===== src/rtl/pix_loader_pkg.sv =====
// Shared types and widths for the pixel nibble loader and its phase counter.
package pix_loader_pkg;

    localparam int NIB_W   = 4;
    localparam int PHASE_W = 2;

    typedef enum logic [1:0] {
        IDLE = 2'd0,
        REQ  = 2'd1,
        DONE = 2'd2
    } fetch_state_t;

endpackage


===== src/rtl/pix_nibble_loader_phase_ctr.sv =====
// Pixel phase counter: wraps every 4 enabled cycles and flags phase 0, the
// cycle on which the shift register takes a parallel load.
module nibble_phase_ctr
    import pix_loader_pkg::*;
(
    input  logic               clk_i,
    input  logic               rst_n_i,
    input  logic               clr_i,
    input  logic               en_i,
    output logic [PHASE_W-1:0] phase_o,
    output logic               tc_o
);

    logic [PHASE_W-1:0] phase_q;
    logic [PHASE_W-1:0] phase_d;

    always_comb begin
        phase_d = phase_q;
        if (clr_i) begin
            phase_d = '0;
        end else if (en_i) begin
            phase_d = phase_q + 1'b1;
        end
    end

    always_ff @(posedge clk_i or negedge rst_n_i) begin
        if (!rst_n_i) begin
            phase_q <= '0;
        end else begin
            phase_q <= phase_d;
        end
    end

    assign phase_o = phase_q;
    assign tc_o    = (phase_q == '0);

endmodule


===== src/rtl/pix_nibble_loader.sv =====
// Feeds a 4-bit parallel-load video shift register: fetches one nibble ahead
// from ROM per line and strobes a load every fourth active pixel.
module pix_nibble_loader
    import pix_loader_pkg::*;
#(
    parameter int   ADDR_W           = 10,
    parameter int   NIBBLES_PER_LINE = 64,
    parameter logic SER_FILL         = 1'b0
) (
    input  logic               clk_i,
    input  logic               rst_n_i,
    input  logic               pix_en_i,
    input  logic               active_i,
    input  logic               line_start_i,
    output logic               rd_req_o,
    output logic [ADDR_W-1:0]  rd_addr_o,
    input  logic               rd_ack_i,
    input  logic [NIB_W-1:0]   rd_data_i,
    output logic               mode_o,
    output logic               shift_ce_o,
    output logic               a_o,
    output logic               b_o,
    output logic               c_o,
    output logic               d_o,
    output logic               ser_o,
    output logic               underrun_o,
    output logic               line_done_o,
    output logic [1:0]         dbg_state_o,
    output logic [PHASE_W-1:0] dbg_phase_o
);

    localparam int CNT_W = $clog2(NIBBLES_PER_LINE + 1);
    localparam int AW1   = ADDR_W + 1;
    localparam logic [CNT_W-1:0] LINE_CNT = CNT_W'(NIBBLES_PER_LINE);
    localparam logic [AW1-1:0]   ADDR_SAT = AW1'(NIBBLES_PER_LINE);

    fetch_state_t     state_q;
    logic [AW1-1:0]   addr_q;
    logic [AW1-1:0]   addr_d;
    logic [CNT_W-1:0] cnt_q;
    logic [CNT_W-1:0] cnt_d;
    logic [NIB_W-1:0] buf_q;
    logic             valid_q;
    logic             valid_d;
    logic             rd_req_q;
    logic             mode_q;
    logic             shift_ce_q;
    logic [NIB_W-1:0] nib_q;
    logic             underrun_q;
    logic             line_done_q;

    logic             pix_qual;
    logic             phase_tc;
    logic             load;
    logic             ack_take;

    // ROM handshake: rd_req_o rises registered and holds with a stable address
    // until the first cycle where rd_ack_i is also high; that cycle captures
    // rd_data_i and drops the request. Acks seen with no request are ignored.
    assign pix_qual = pix_en_i & active_i & ~line_start_i;
    assign load     = pix_qual & phase_tc;
    assign ack_take = (state_q == REQ) & rd_req_q & rd_ack_i;

    assign addr_d = (addr_q == ADDR_SAT) ? addr_q : addr_q + 1'b1;
    assign cnt_d  = (cnt_q == LINE_CNT) ? cnt_q : cnt_q + 1'b1;

    // The fetch path only ever fills an empty buffer, so the two writes never collide.
    always_comb begin
        valid_d = valid_q;
        if (load && valid_q) begin
            valid_d = 1'b0;
        end
        if (ack_take) begin
            valid_d = 1'b1;
        end
    end

    nibble_phase_ctr u_phase (
        .clk_i   (clk_i),
        .rst_n_i (rst_n_i),
        .clr_i   (line_start_i),
        .en_i    (pix_qual),
        .phase_o (dbg_phase_o),
        .tc_o    (phase_tc)
    );

    always_ff @(posedge clk_i or negedge rst_n_i) begin
        if (!rst_n_i) begin
            state_q     <= IDLE;
            addr_q      <= '0;
            cnt_q       <= '0;
            buf_q       <= '0;
            valid_q     <= 1'b0;
            rd_req_q    <= 1'b0;
            mode_q      <= 1'b0;
            shift_ce_q  <= 1'b0;
            nib_q       <= '0;
            underrun_q  <= 1'b0;
            line_done_q <= 1'b0;
        end else if (line_start_i) begin
            state_q     <= IDLE;
            addr_q      <= '0;
            cnt_q       <= '0;
            valid_q     <= 1'b0;
            rd_req_q    <= 1'b0;
            mode_q      <= 1'b0;
            shift_ce_q  <= 1'b0;
            underrun_q  <= 1'b0;
            line_done_q <= 1'b0;
        end else begin
            case (state_q)
                IDLE: begin
                    if (cnt_q == LINE_CNT) begin
                        state_q     <= DONE;
                        line_done_q <= 1'b1;
                    end else if (!valid_q) begin
                        state_q  <= REQ;
                        rd_req_q <= 1'b1;
                    end
                end
                REQ: begin
                    if (ack_take) begin
                        buf_q    <= rd_data_i;
                        addr_q   <= addr_d;
                        cnt_q    <= cnt_d;
                        rd_req_q <= 1'b0;
                        state_q  <= IDLE;
                    end
                end
                DONE: begin
                    rd_req_q    <= 1'b0;
                    line_done_q <= 1'b1;
                end
                default: begin
                    state_q  <= IDLE;
                    rd_req_q <= 1'b0;
                end
            endcase

            valid_q    <= valid_d;
            mode_q     <= load;
            shift_ce_q <= pix_qual;
            if (load) begin
                if (valid_q) begin
                    nib_q <= buf_q;
                end else begin
                    nib_q      <= '0;
                    underrun_q <= 1'b1;
                end
            end
        end
    end

    assign rd_req_o    = rd_req_q;
    assign rd_addr_o   = addr_q[ADDR_W-1:0];
    assign mode_o      = mode_q;
    assign shift_ce_o  = shift_ce_q;
    assign a_o         = nib_q[3];
    assign b_o         = nib_q[2];
    assign c_o         = nib_q[1];
    assign d_o         = nib_q[0];
    assign ser_o       = SER_FILL;
    assign underrun_o  = underrun_q;
    assign line_done_o = line_done_q;
    assign dbg_state_o = state_q;

endmodule


===== config.mk =====
export PLATFORM = ihp-sg13g2
export DESIGN_NAME = pix_nibble_loader
export DESIGN_NICKNAME = d
export VERILOG_FILES = /design/src/rtl/pix_loader_pkg.sv /design/src/rtl/pix_nibble_loader_phase_ctr.sv /design/src/rtl/pix_nibble_loader.sv
export SDC_FILE = /design/constraint.sdc
export NUM_CORES = 1
export LEC_CHECK = 0
export ABC_AREA = 1
export BUFFER_PORTS_ARGS = -buffer_cell sg13g2_buf_2
export CORE_MARGIN = 20
export CORE_UTILIZATION = 55
export DETAILED_ROUTE_END_ITERATION = 12
export GPL_ROUTABILITY_DRIVEN = 0
export PLACE_DENSITY = 0.81
export SLEW_MARGIN = 20
export SYNTH_ARGS = -nofsm -noshare
export SYNTH_HDL_FRONTEND = slang
export SYNTH_HIERARCHICAL = 1
export SYNTH_SLANG_ARGS = --single-unit

===== constraint.sdc =====
create_clock -name clk_i -period 1.3 [get_ports clk_i]
set_input_delay 0 -clock clk_i [delete_from_list [all_inputs] [get_ports clk_i]]
set_output_delay 0 -clock clk_i [all_outputs]
set_load 0.02 [all_outputs]

# Yosys cells after proc, flatten, opt, wreduce, memory -nomap -nowiden
# Index checks and enable logic that the tools add are counted.
# classes
addsub,3
n_eq_ne,13
mux,31
bitwise,6
n_reduce_logical,17
# op_table
op,count
11-bit 2-to-1 mux,4
7-bit 2-to-1 mux,4
3-bit AND reduction,5
1-bit 2-to-1 mux,13
2-bit 2-to-1 mux,6
3-bit inequality test (second input constant),4
11-bit by 1-bit adder with 11-bit output (second input constant),1
11-bit by 7-bit == test with 1-bit output (second input constant),1
2-bit inequality test (second input constant),4
2-bit nonzero test,4
7-bit by 1-bit adder with 7-bit output (second input constant),1
7-bit == test (second input constant),1
2-bit one-hot mux with 3 select lines,1
2-bit AND reduction,3
3-bit nonzero test,2
1-bit bitwise AND,5
2-bit zero test,2
4-bit 2-to-1 mux,1
4-bit inequality test (second input constant),1
1-bit one-hot mux with 2 select lines,2
2-bit by 1-bit adder with 2-bit output (second input constant),1
2-bit by 1-bit == test with 1-bit output (second input constant),1
2-bit == test (second input constant),1
1-bit logical AND,1
1-bit inverter,1
# totals
register_bits,36
input_bits,10
output_inout_bits,24
wordCells,82

# Depth between registers and ports, before layout
# Gate-level depths: netlist (run 1).
# depth
word_depth,7
depth_mapped,8
depth_no_buf,8

# Cells and area by module
# The synthesis (run 1) kept the hierarchy.
# modules_own_cells
mod,n_inst,cells_per_inst,area_each_um2,seq_area_each_um2
pix_nibble_loader,1,199,3024.6,1665.6
nibble_phase_ctr,1,11,183.3,98.0

# Worst setup path after synthesis (run 1)
# OpenSTA, ideal clock, no wires.
# synth_timing
path_type,flip-flop to flip-flop
start,"reg state_q[0], in the netlist dbg_state_o[0]"
end,reg addr_q[4]
setup_time_ns,0.120
arrival_ns,0.891
required_ns,1.180
path_slack_ns,0.289
stages_incl_launch_ff,8
path_buffers,0
synth_period_minus_slack_ns,1.011
path_cell_list,dfrbpq_1 > nand4_1 > nand2_1 > nand2_2 > nor2_2 > and2_1 > nor2_1 > nor2b_1
# synth_between
elab_chain_len,5
elab_cells_between_ends,6
cone_classes,eq/ne: 1; bitwise: 2; reduce/logical: 3
# synth_lines
element,line_no,text
start: declaration,pix_nibble_loader.sv:37,fetch_state_t state_q;
start signal: assignment,pix_nibble_loader.sv:89,state_q <= IDLE;
start signal: assignment,pix_nibble_loader.sv:101,state_q <= IDLE;
start signal: assignment,pix_nibble_loader.sv:114,state_q <= DONE;
2-bit by 1-bit == test with 1-bit output *,"pix_nibble_loader.sv:62, pix_nibble_loader.sv:111",
1-bit bitwise AND (2 in series),pix_nibble_loader.sv:62,assign ack_take = (state_q == REQ) & rd_req_q & rd_ack_i;
2-bit nonzero test (no source line),--,
3-bit AND reduction (no source line) *,--,
end signal: assignment,pix_nibble_loader.sv:124,addr_q <= addr_d;
end: declaration,pix_nibble_loader.sv:38,logic [AW1-1:0] addr_q;
# Mark *: on every way between the ends. The rest lies on a longest branch, timed or not.
# A chain may end at the register's enable or synchronous reset.

# Worst setup path in the final report (run 1)
# layout_timing
start,"reg state_q[1], in the netlist dbg_state_o[1]"
end,reg addr_q[4]
# The elaborated chain is that of the path after synthesis.

==> results.toml, run 1 <==
[global_route]
grt_busiest_layer = "Metal2"
grt_util_metal2_pct = 15.3
global_route.usage.metal4_pct = 0
grt_start_max_net_pins = 9
grt_first_pass_wirelength_um = 8610
globalRouteTotalUtil_pct = 5.69
grt_remaining_overflow = 0
first_global_vias = 1456
metal3_usage_pct = 8.36
number_of_antenna_violations_at_the_first_check_in_global_routing = 0

[hold_path]
hold_end = "u_phase/phase_o[0]"
hold_path.class = "in -> reg"
whs_path_depth = 4
hold_path_startpoint = "line_start_i"

[die]
design.die.area_mm2 = 0.0135
start_util_pct = 58.9
fp.dieW_um = 116
tap-cell-count = 0
die_h_um = 116
fp.coreArea_mm2 = 0.00545
ios = 34
placement_row_count = 19

[yosys]
post_synth_mux_area_share_pct = 0
synth_simple_gate_area_share_pct = 26.3
compound_gate_fraction_of_synth_area_pct = 9.62
synth-xor-area-share_pct = 0.452
synth_warnings = 4
synth_comb_area_leader = "simple AND/OR/NAND/NOR gates"
synthesis.area_mm2 = 0.00321
syn_inst = 210
synth-seq-area-share_pct = 55.0
syn_nets = 220
synth.distinct_cells = 26
post_synth.cell_area_avg_um2 = 15.3
yosys_register_bits = 36

[setup_path]
critical_path_cell_count = 8
start_kind = "flip-flop"
worstPathBufferInverterCount = 1
worstSetupStartpoint = "dbg_state_o[1]"
cp_max_fo = 8
register_to_register_setup_slack_ns = 0.14
crit_path_top_delay_cell = "sg13g2_dfrbpq_1"
cp_data_required_time_ns = 1.40
worst_path_dominant_cell_family = "simple AND/OR/NAND/NOR gates"
timing.rr.end = "addr_q[4]"
worst_ep_arrival_time_ns = 1.25
timing.critical_path.cells = "inv_4 -> nand4_1 -> nand2_1 -> nand2_2 -> nor2_2 -> and2_1 -> nor2_1 -> nor2b_1"
worstSetupPathType = "reg -> reg"
worstReg2RegStart = "dbg_state_o[1]"
endpoint_kind = "flip-flop"
worstRegToRegCells = 8
timing.critical_path.slowest_cell_delay_ns = 0.22

[sta]
finalSetupTns_ns = 0
relSlewSlack_pct = 87.5
drv_slew = 0
tightestPinTransition_ns = 0.314
grt_setup_unrepaired = "false"
report.final.setup_viol = 0
max_fanout_violation_count = 0
clock-skew-final_ns = 0.00623
hold_viol = 0
fin_crit_ns = 1.16
layout_worst_path_cycle_share_pct = 89.0
fmax_mhz = 865

[pwr]
share_seq_of_total_power_pct = 69.0
sw_share_pct = 17.9
power.switching_w = 0.000436
total_leakage_power_nw = 129
max_rail_drop_vdd_mv = 15.4
internal-power_w = 0.00200
power.share.combinational_pct = 10.2
clock_power_share_pct = 20.8
power-per-cell-area_mw_per_mm2 = 652

[route]
drt_iter0_markers = 57
ant_nets = 0
via_count = 1444
drt-vias-per-instance = 5.60
finalWirelength_um = 5270
detail_route.drc_violations = 0
routed_wire_length_per_instance_um = 20.4
drt_pass1_iterations = 5

[finish]
final_cell_area_mm2 = 0.00373
postLayoutCoreUtil_pct = 68.5
insertedDiodeCount = 0
final_common_cell = "sg13g2_dfrbpq_1"
num-fill-cells = 263
post_route_cells_drive_above_1_share_pct = 20.2
final_cell_mix = "sg13g2_dfrbpq_1 (36), sg13g2_buf_2 (33), sg13g2_inv_1 (29)"
final_net_count = 266
p_r_area_growth_vs_syn_pct = 16.3

[cts]
cts_setup_buffers = 0
cts_root_buffer = "sg13g2_buf_4"
path_clk_slew_ns = 0.04
clk_latency_ns = 0.22
h_tree_depth = 3
clock-sinks = 36
clock_tree.buffer_depth = 2
tritoncts_clock_tree = "done"
cts_repair_resize_count = 0
cts_buffer_count = 9

[placed_design]
dpl.hpwl_um = 4110
port_buffers = 32
post_dp_cell_area_mm2 = 0.00346

[status]
result_of_the_run = "finished, final reports clean"

[job]
drv_cap = 0
[logic make-up (layout without fill, tap and decap cells)]
family | after synthesis | after routing
compound gates | 33 | 33
xor+xnor | 1 | 1
buf+inv | 42 | 90
flops | 36 | 36
other cells | 1 | 1
simple gates | 97 | 97
[tightest hold or removal path: stages]
cell and delay (ns):
sg13g2_buf_2 0.10, sg13g2_inv_1 0.05, sg13g2_o21ai_1 0.04, sg13g2_nor2b_1 0.03
[sequential cells by signal, summed over array words and instances, names as in the netlist]
name	flops
addr_q	11
cnt_q	7
buf_q	4
nib_q	4
dbg_state_o	2
u_phase/phase_o	2
line_done_o	1
mode_o	1
rd_req_o	1
shift_ce_o	1
underrun_o	1
valid_q	1
[synth_stat cells]
cell type,n,area [um2]
sg13g2_nor4_1,4,43.5
sg13g2_tielo,1,7.26
sg13g2_nor2_2,1,10.9
sg13g2_nand4_1,2,21.8
sg13g2_nand2_1,21,152
sg13g2_inv_2,3,21.8
sg13g2_a21oi_1,14,127
sg13g2_buf_1,12,87.1
sg13g2_nor2b_2,1,12.7
sg13g2_and3_1,2,25.4
sg13g2_nor3_1,13,118
sg13g2_nor2_1,20,145
sg13g2_nand2b_1,2,18.1
sg13g2_xnor2_1,1,14.5
sg13g2_inv_1,25,136
sg13g2_nor2b_1,7,63.5
sg13g2_dfrbpq_1,36,1760
sg13g2_nand2_2,2,21.8
sg13g2_buf_4,1,14.5
sg13g2_and2_1,1,9.07
sg13g2_a221oi_1,1,14.5
sg13g2_nand3_1,19,172
sg13g2_nand2b_2,2,29.0
sg13g2_o21ai_1,17,154
sg13g2_a21o_1,1,12.7
sg13g2_inv_4,1,10.9
[worst max path at each step]
stage                 to  slack (ns)
3_3_place_gp   addr_q[4]        0.18
3_5_place_dp   addr_q[4]        0.16
5_1_grt        addr_q[4]       0.001
6_report       addr_q[4]        0.14
2_1_floorplan  addr_q[4]        0.29
4_1_cts        addr_q[4]        0.15
[repair_timing]
action | in CTS | in global routing
hold buffers | 7 | 0
endpoints found under the hold margin | 7 | 0
endpoints found under the setup margin | 0 | 1
[layout make-up]
type	instances	area (um2)	share of cell area, %
inverters	29	169	4.52
clock inverters	4	21.8	0.584
clock buffers	9	131	3.50
multi-input cells	131	1170	31.3
flip-flops and latches	36	1760	47.3
repair buffers	48	472	12.6
tie cells	1	7.26	0.195
[per-layer routing]
layer / wire, um / up-vias / part of all wire, %
Metal5: 0 / - / 0
Metal4: 75 / 0 / 1.4
Metal3: 2070 / 25 / 39
Metal2: 3120 / 614 / 59
Metal1: - / 805 / -
[power by group through the flow]
stage | registers [W] | logic [W] | clock network (W)
2_1_floorplan | 0.00171 | 0.000123 | 0
3_3_place_gp | 0.00169 | 0.000231 | 0
3_5_place_dp | 0.00170 | 0.000236 | 0
4_1_cts | 0.00168 | 0.000248 | 0.000520
5_1_grt | 0.00168 | 0.000273 | 0.000558
6_report | 0.00168 | 0.000247 | 0.000507
[through the flow]
step	total power (W)	hold slack, ns	std cells	worst slack, ns
3_5_place_dp	0.00193	0.179	238	0.163
5_1_grt	0.00252	0.0360	258	0.00147
3_3_place_gp	0.00192	0.175	238	0.177
6_report	0.00243	0.0353	258	0.143
4_1_cts	0.00245	0.0328	258	0.146
2_1_floorplan	0.00183	0.0970	210	0.289
No activity file was read; power rests on OpenSTA's default activity.
==> run 2, diff against run 1 <==
--- a/config.mk
+++ b/config.mk
@@ -8,10 +8,9 @@
 export ABC_AREA = 1
 export BUFFER_PORTS_ARGS = -buffer_cell sg13g2_buf_2
 export CORE_MARGIN = 20
-export CORE_UTILIZATION = 55
+export CORE_UTILIZATION = 40
 export DETAILED_ROUTE_END_ITERATION = 12
 export GPL_ROUTABILITY_DRIVEN = 0
-export PLACE_DENSITY = 0.81
 export SLEW_MARGIN = 20
 export SYNTH_ARGS = -nofsm -noshare
 export SYNTH_HDL_FRONTEND = slang
==> constraint.sdc (replaced) <==
create_clock -name clk_i -period 1.4 [get_ports clk_i]
set_input_delay 0 -clock clk_i [delete_from_list [all_inputs] [get_ports clk_i]]
set_output_delay 0 -clock clk_i [all_outputs]
set_load 0.02 [all_outputs]
==> results.toml, run 2 (synthesized netlist as in run 1, its figures left out) <==
[global_route]
first_global_vias = 1480
grt_start_max_net_pins = 9
global_route.usage.metal4_pct = 0
grt_first_pass_wirelength_um = 8800
number_of_antenna_violations_at_the_first_check_in_global_routing = 0
globalRouteTotalUtil_pct = 4.87
grt_remaining_overflow = 0
grt_util_metal2_pct = 12.5
metal3_usage_pct = 7.62
grt_busiest_layer = "Metal2"

[finish]
final_common_cell = "sg13g2_dfrbpq_1"
p_r_area_growth_vs_syn_pct = 16.3
insertedDiodeCount = 0
largest_register_ff_count = 11
post_route_cells_drive_above_1_share_pct = 20.2
final_cell_mix = "sg13g2_dfrbpq_1 (36), sg13g2_buf_2 (33), sg13g2_inv_1 (29)"
postLayoutCoreUtil_pct = 50.2
final_net_count = 266
final_cells = 258
largest_registers = "addr_q x11, cnt_q x7"
num-fill-cells = 430
top_register = "addr_q"

[die]
die_h_um = 130
placement_row_count = 22
start_util_pct = 43.2
fp.coreArea_mm2 = 0.00742
fp.dieW_um = 130
design.die.area_mm2 = 0.0168
tap-cell-count = 0
ios = 34

[sta]
hold_viol = 0
relSlewSlack_pct = 87.6
tightestPinTransition_ns = 0.312
timing.hold.ws_ns = 0.0423
finalWorstSetupSlack_ns = 0.220
clock-skew-final_ns = 0.00385
drv_slew = 0
layout_worst_path_cycle_share_pct = 84.3
max_fanout_violation_count = 0
fin_crit_ns = 1.18
finalSetupTns_ns = 0
grt_setup_unrepaired = "false"
fmax_mhz = 848
report.final.setup_viol = 0

[cts]
clk_latency_ns = 0.22
h_tree_depth = 3
clock_tree.buffer_depth = 2
cts_setup_buffers = 0
path_clk_slew_ns = 0.04
cts_buffer_count = 9
clock-sinks = 36
tritoncts_clock_tree = "done"
cts_root_buffer = "sg13g2_buf_4"

[pwr]
max_rail_drop_vdd_mv = 4.77
power-per-cell-area_mw_per_mm2 = 608
total_leakage_power_nw = 250

[route]
finalWirelength_um = 5400
ant_nets = 0
drt_iter0_markers = 104
drt-vias-per-instance = 5.55
via_count = 1432
detail_route.drc_violations = 0
routed_wire_length_per_instance_um = 20.9
drt_pass1_iterations = 4

[setup_path]
cp_max_fo = 8
cp_data_required_time_ns = 1.50
endpoint_kind = "flip-flop"
worstSetupPathType = "reg -> reg"
worst_ep_arrival_time_ns = 1.28
start_kind = "flip-flop"

[job]
drv_cap = 0

[placed_design]
dpl.hpwl_um = 4150
port_buffers = 32
place_ws_ns = 0.226
dpl.cell_count = 238

[hold_path]
hold_path.class = "in -> reg"

[status]
result_of_the_run = "finished, final reports clean"
[run 2: cell counts in the layout (fill, tap and decap cells not counted)]
Identical to the previous run, type by type.
[run 2: timing repair]
action,in CTS,in global routing
hold buffers,7,0
gates resized for setup,0,0
hold endpoints to repair,9,0
[run 2: path summary, 6_finish.rpt]
| kind | from | endpoint | slack (ns) | cells past startpoint |
|---|---|---|---|---|
| hold reg to reg | underrun_o | underrun_o | 0.29 | 2 |
| min in group asynchronous | rst_n_i | buf_q[3] | 0.36 | 2 |
| setup reg to reg | dbg_state_o[0] | addr_q[4] | 0.22 | 7 |
| setup / recovery | dbg_state_o[0] | addr_q[4] | 0.22 | 7 |
| hold / removal | line_start_i | cnt_q[5] | 0.04 | 4 |
| max in group asynchronous | rst_n_i | addr_q[8] | 0.59 | 4 |
[run 2: power by group]
part | switching (W) | total [W] | internal, W
clock | 0.000240 | 0.000484 | 0.000244
sequential | 0.0000338 | 0.00156 | 0.00152
combinational | 0.000139 | 0.000228 | 0.0000888
[run 2: layout make-up]
| cell class | count | area, um2 | area share [%] |
|---|---|---|---|
| repair buffers | 48 | 472 | 12.6 |
| clock buffers | 9 | 131 | 3.50 |
| tie cells | 1 | 7.26 | 0.195 |
| inverters | 29 | 169 | 4.52 |
| flip-flops and latches | 36 | 1760 | 47.3 |
| clock inverters | 4 | 21.8 | 0.584 |
| multi-input cells | 131 | 1170 | 31.3 |
[run 2: stage by stage]
step	total power (W)	cell area, um2
after detailed placement	0.00179	3460
after floorplan	0.00170	3210
after global placement	0.00179	3460
after CTS	0.00229	3730
after global routing	0.00236	3730
final	0.00227	3730
[run 2: per-layer routing]
metal | wire (um) | vias to the layer above
Metal5 | 0 | -
Metal2 | 3030 | 614
Metal1 | - | 801
Metal3 | 2250 | 17
Metal4 | 118 | 0
[run 2: worst max-delay path: stages (launching register included)]
cell	delay (ns)
sg13g2_dfrbpq_1	0.22
sg13g2_nand4_1	0.24
sg13g2_nand2_1	0.12
sg13g2_nand2_2	0.16
sg13g2_nor2_2	0.11
sg13g2_and2_1	0.12
sg13g2_nor2_1	0.04
sg13g2_nor2b_1	0.05
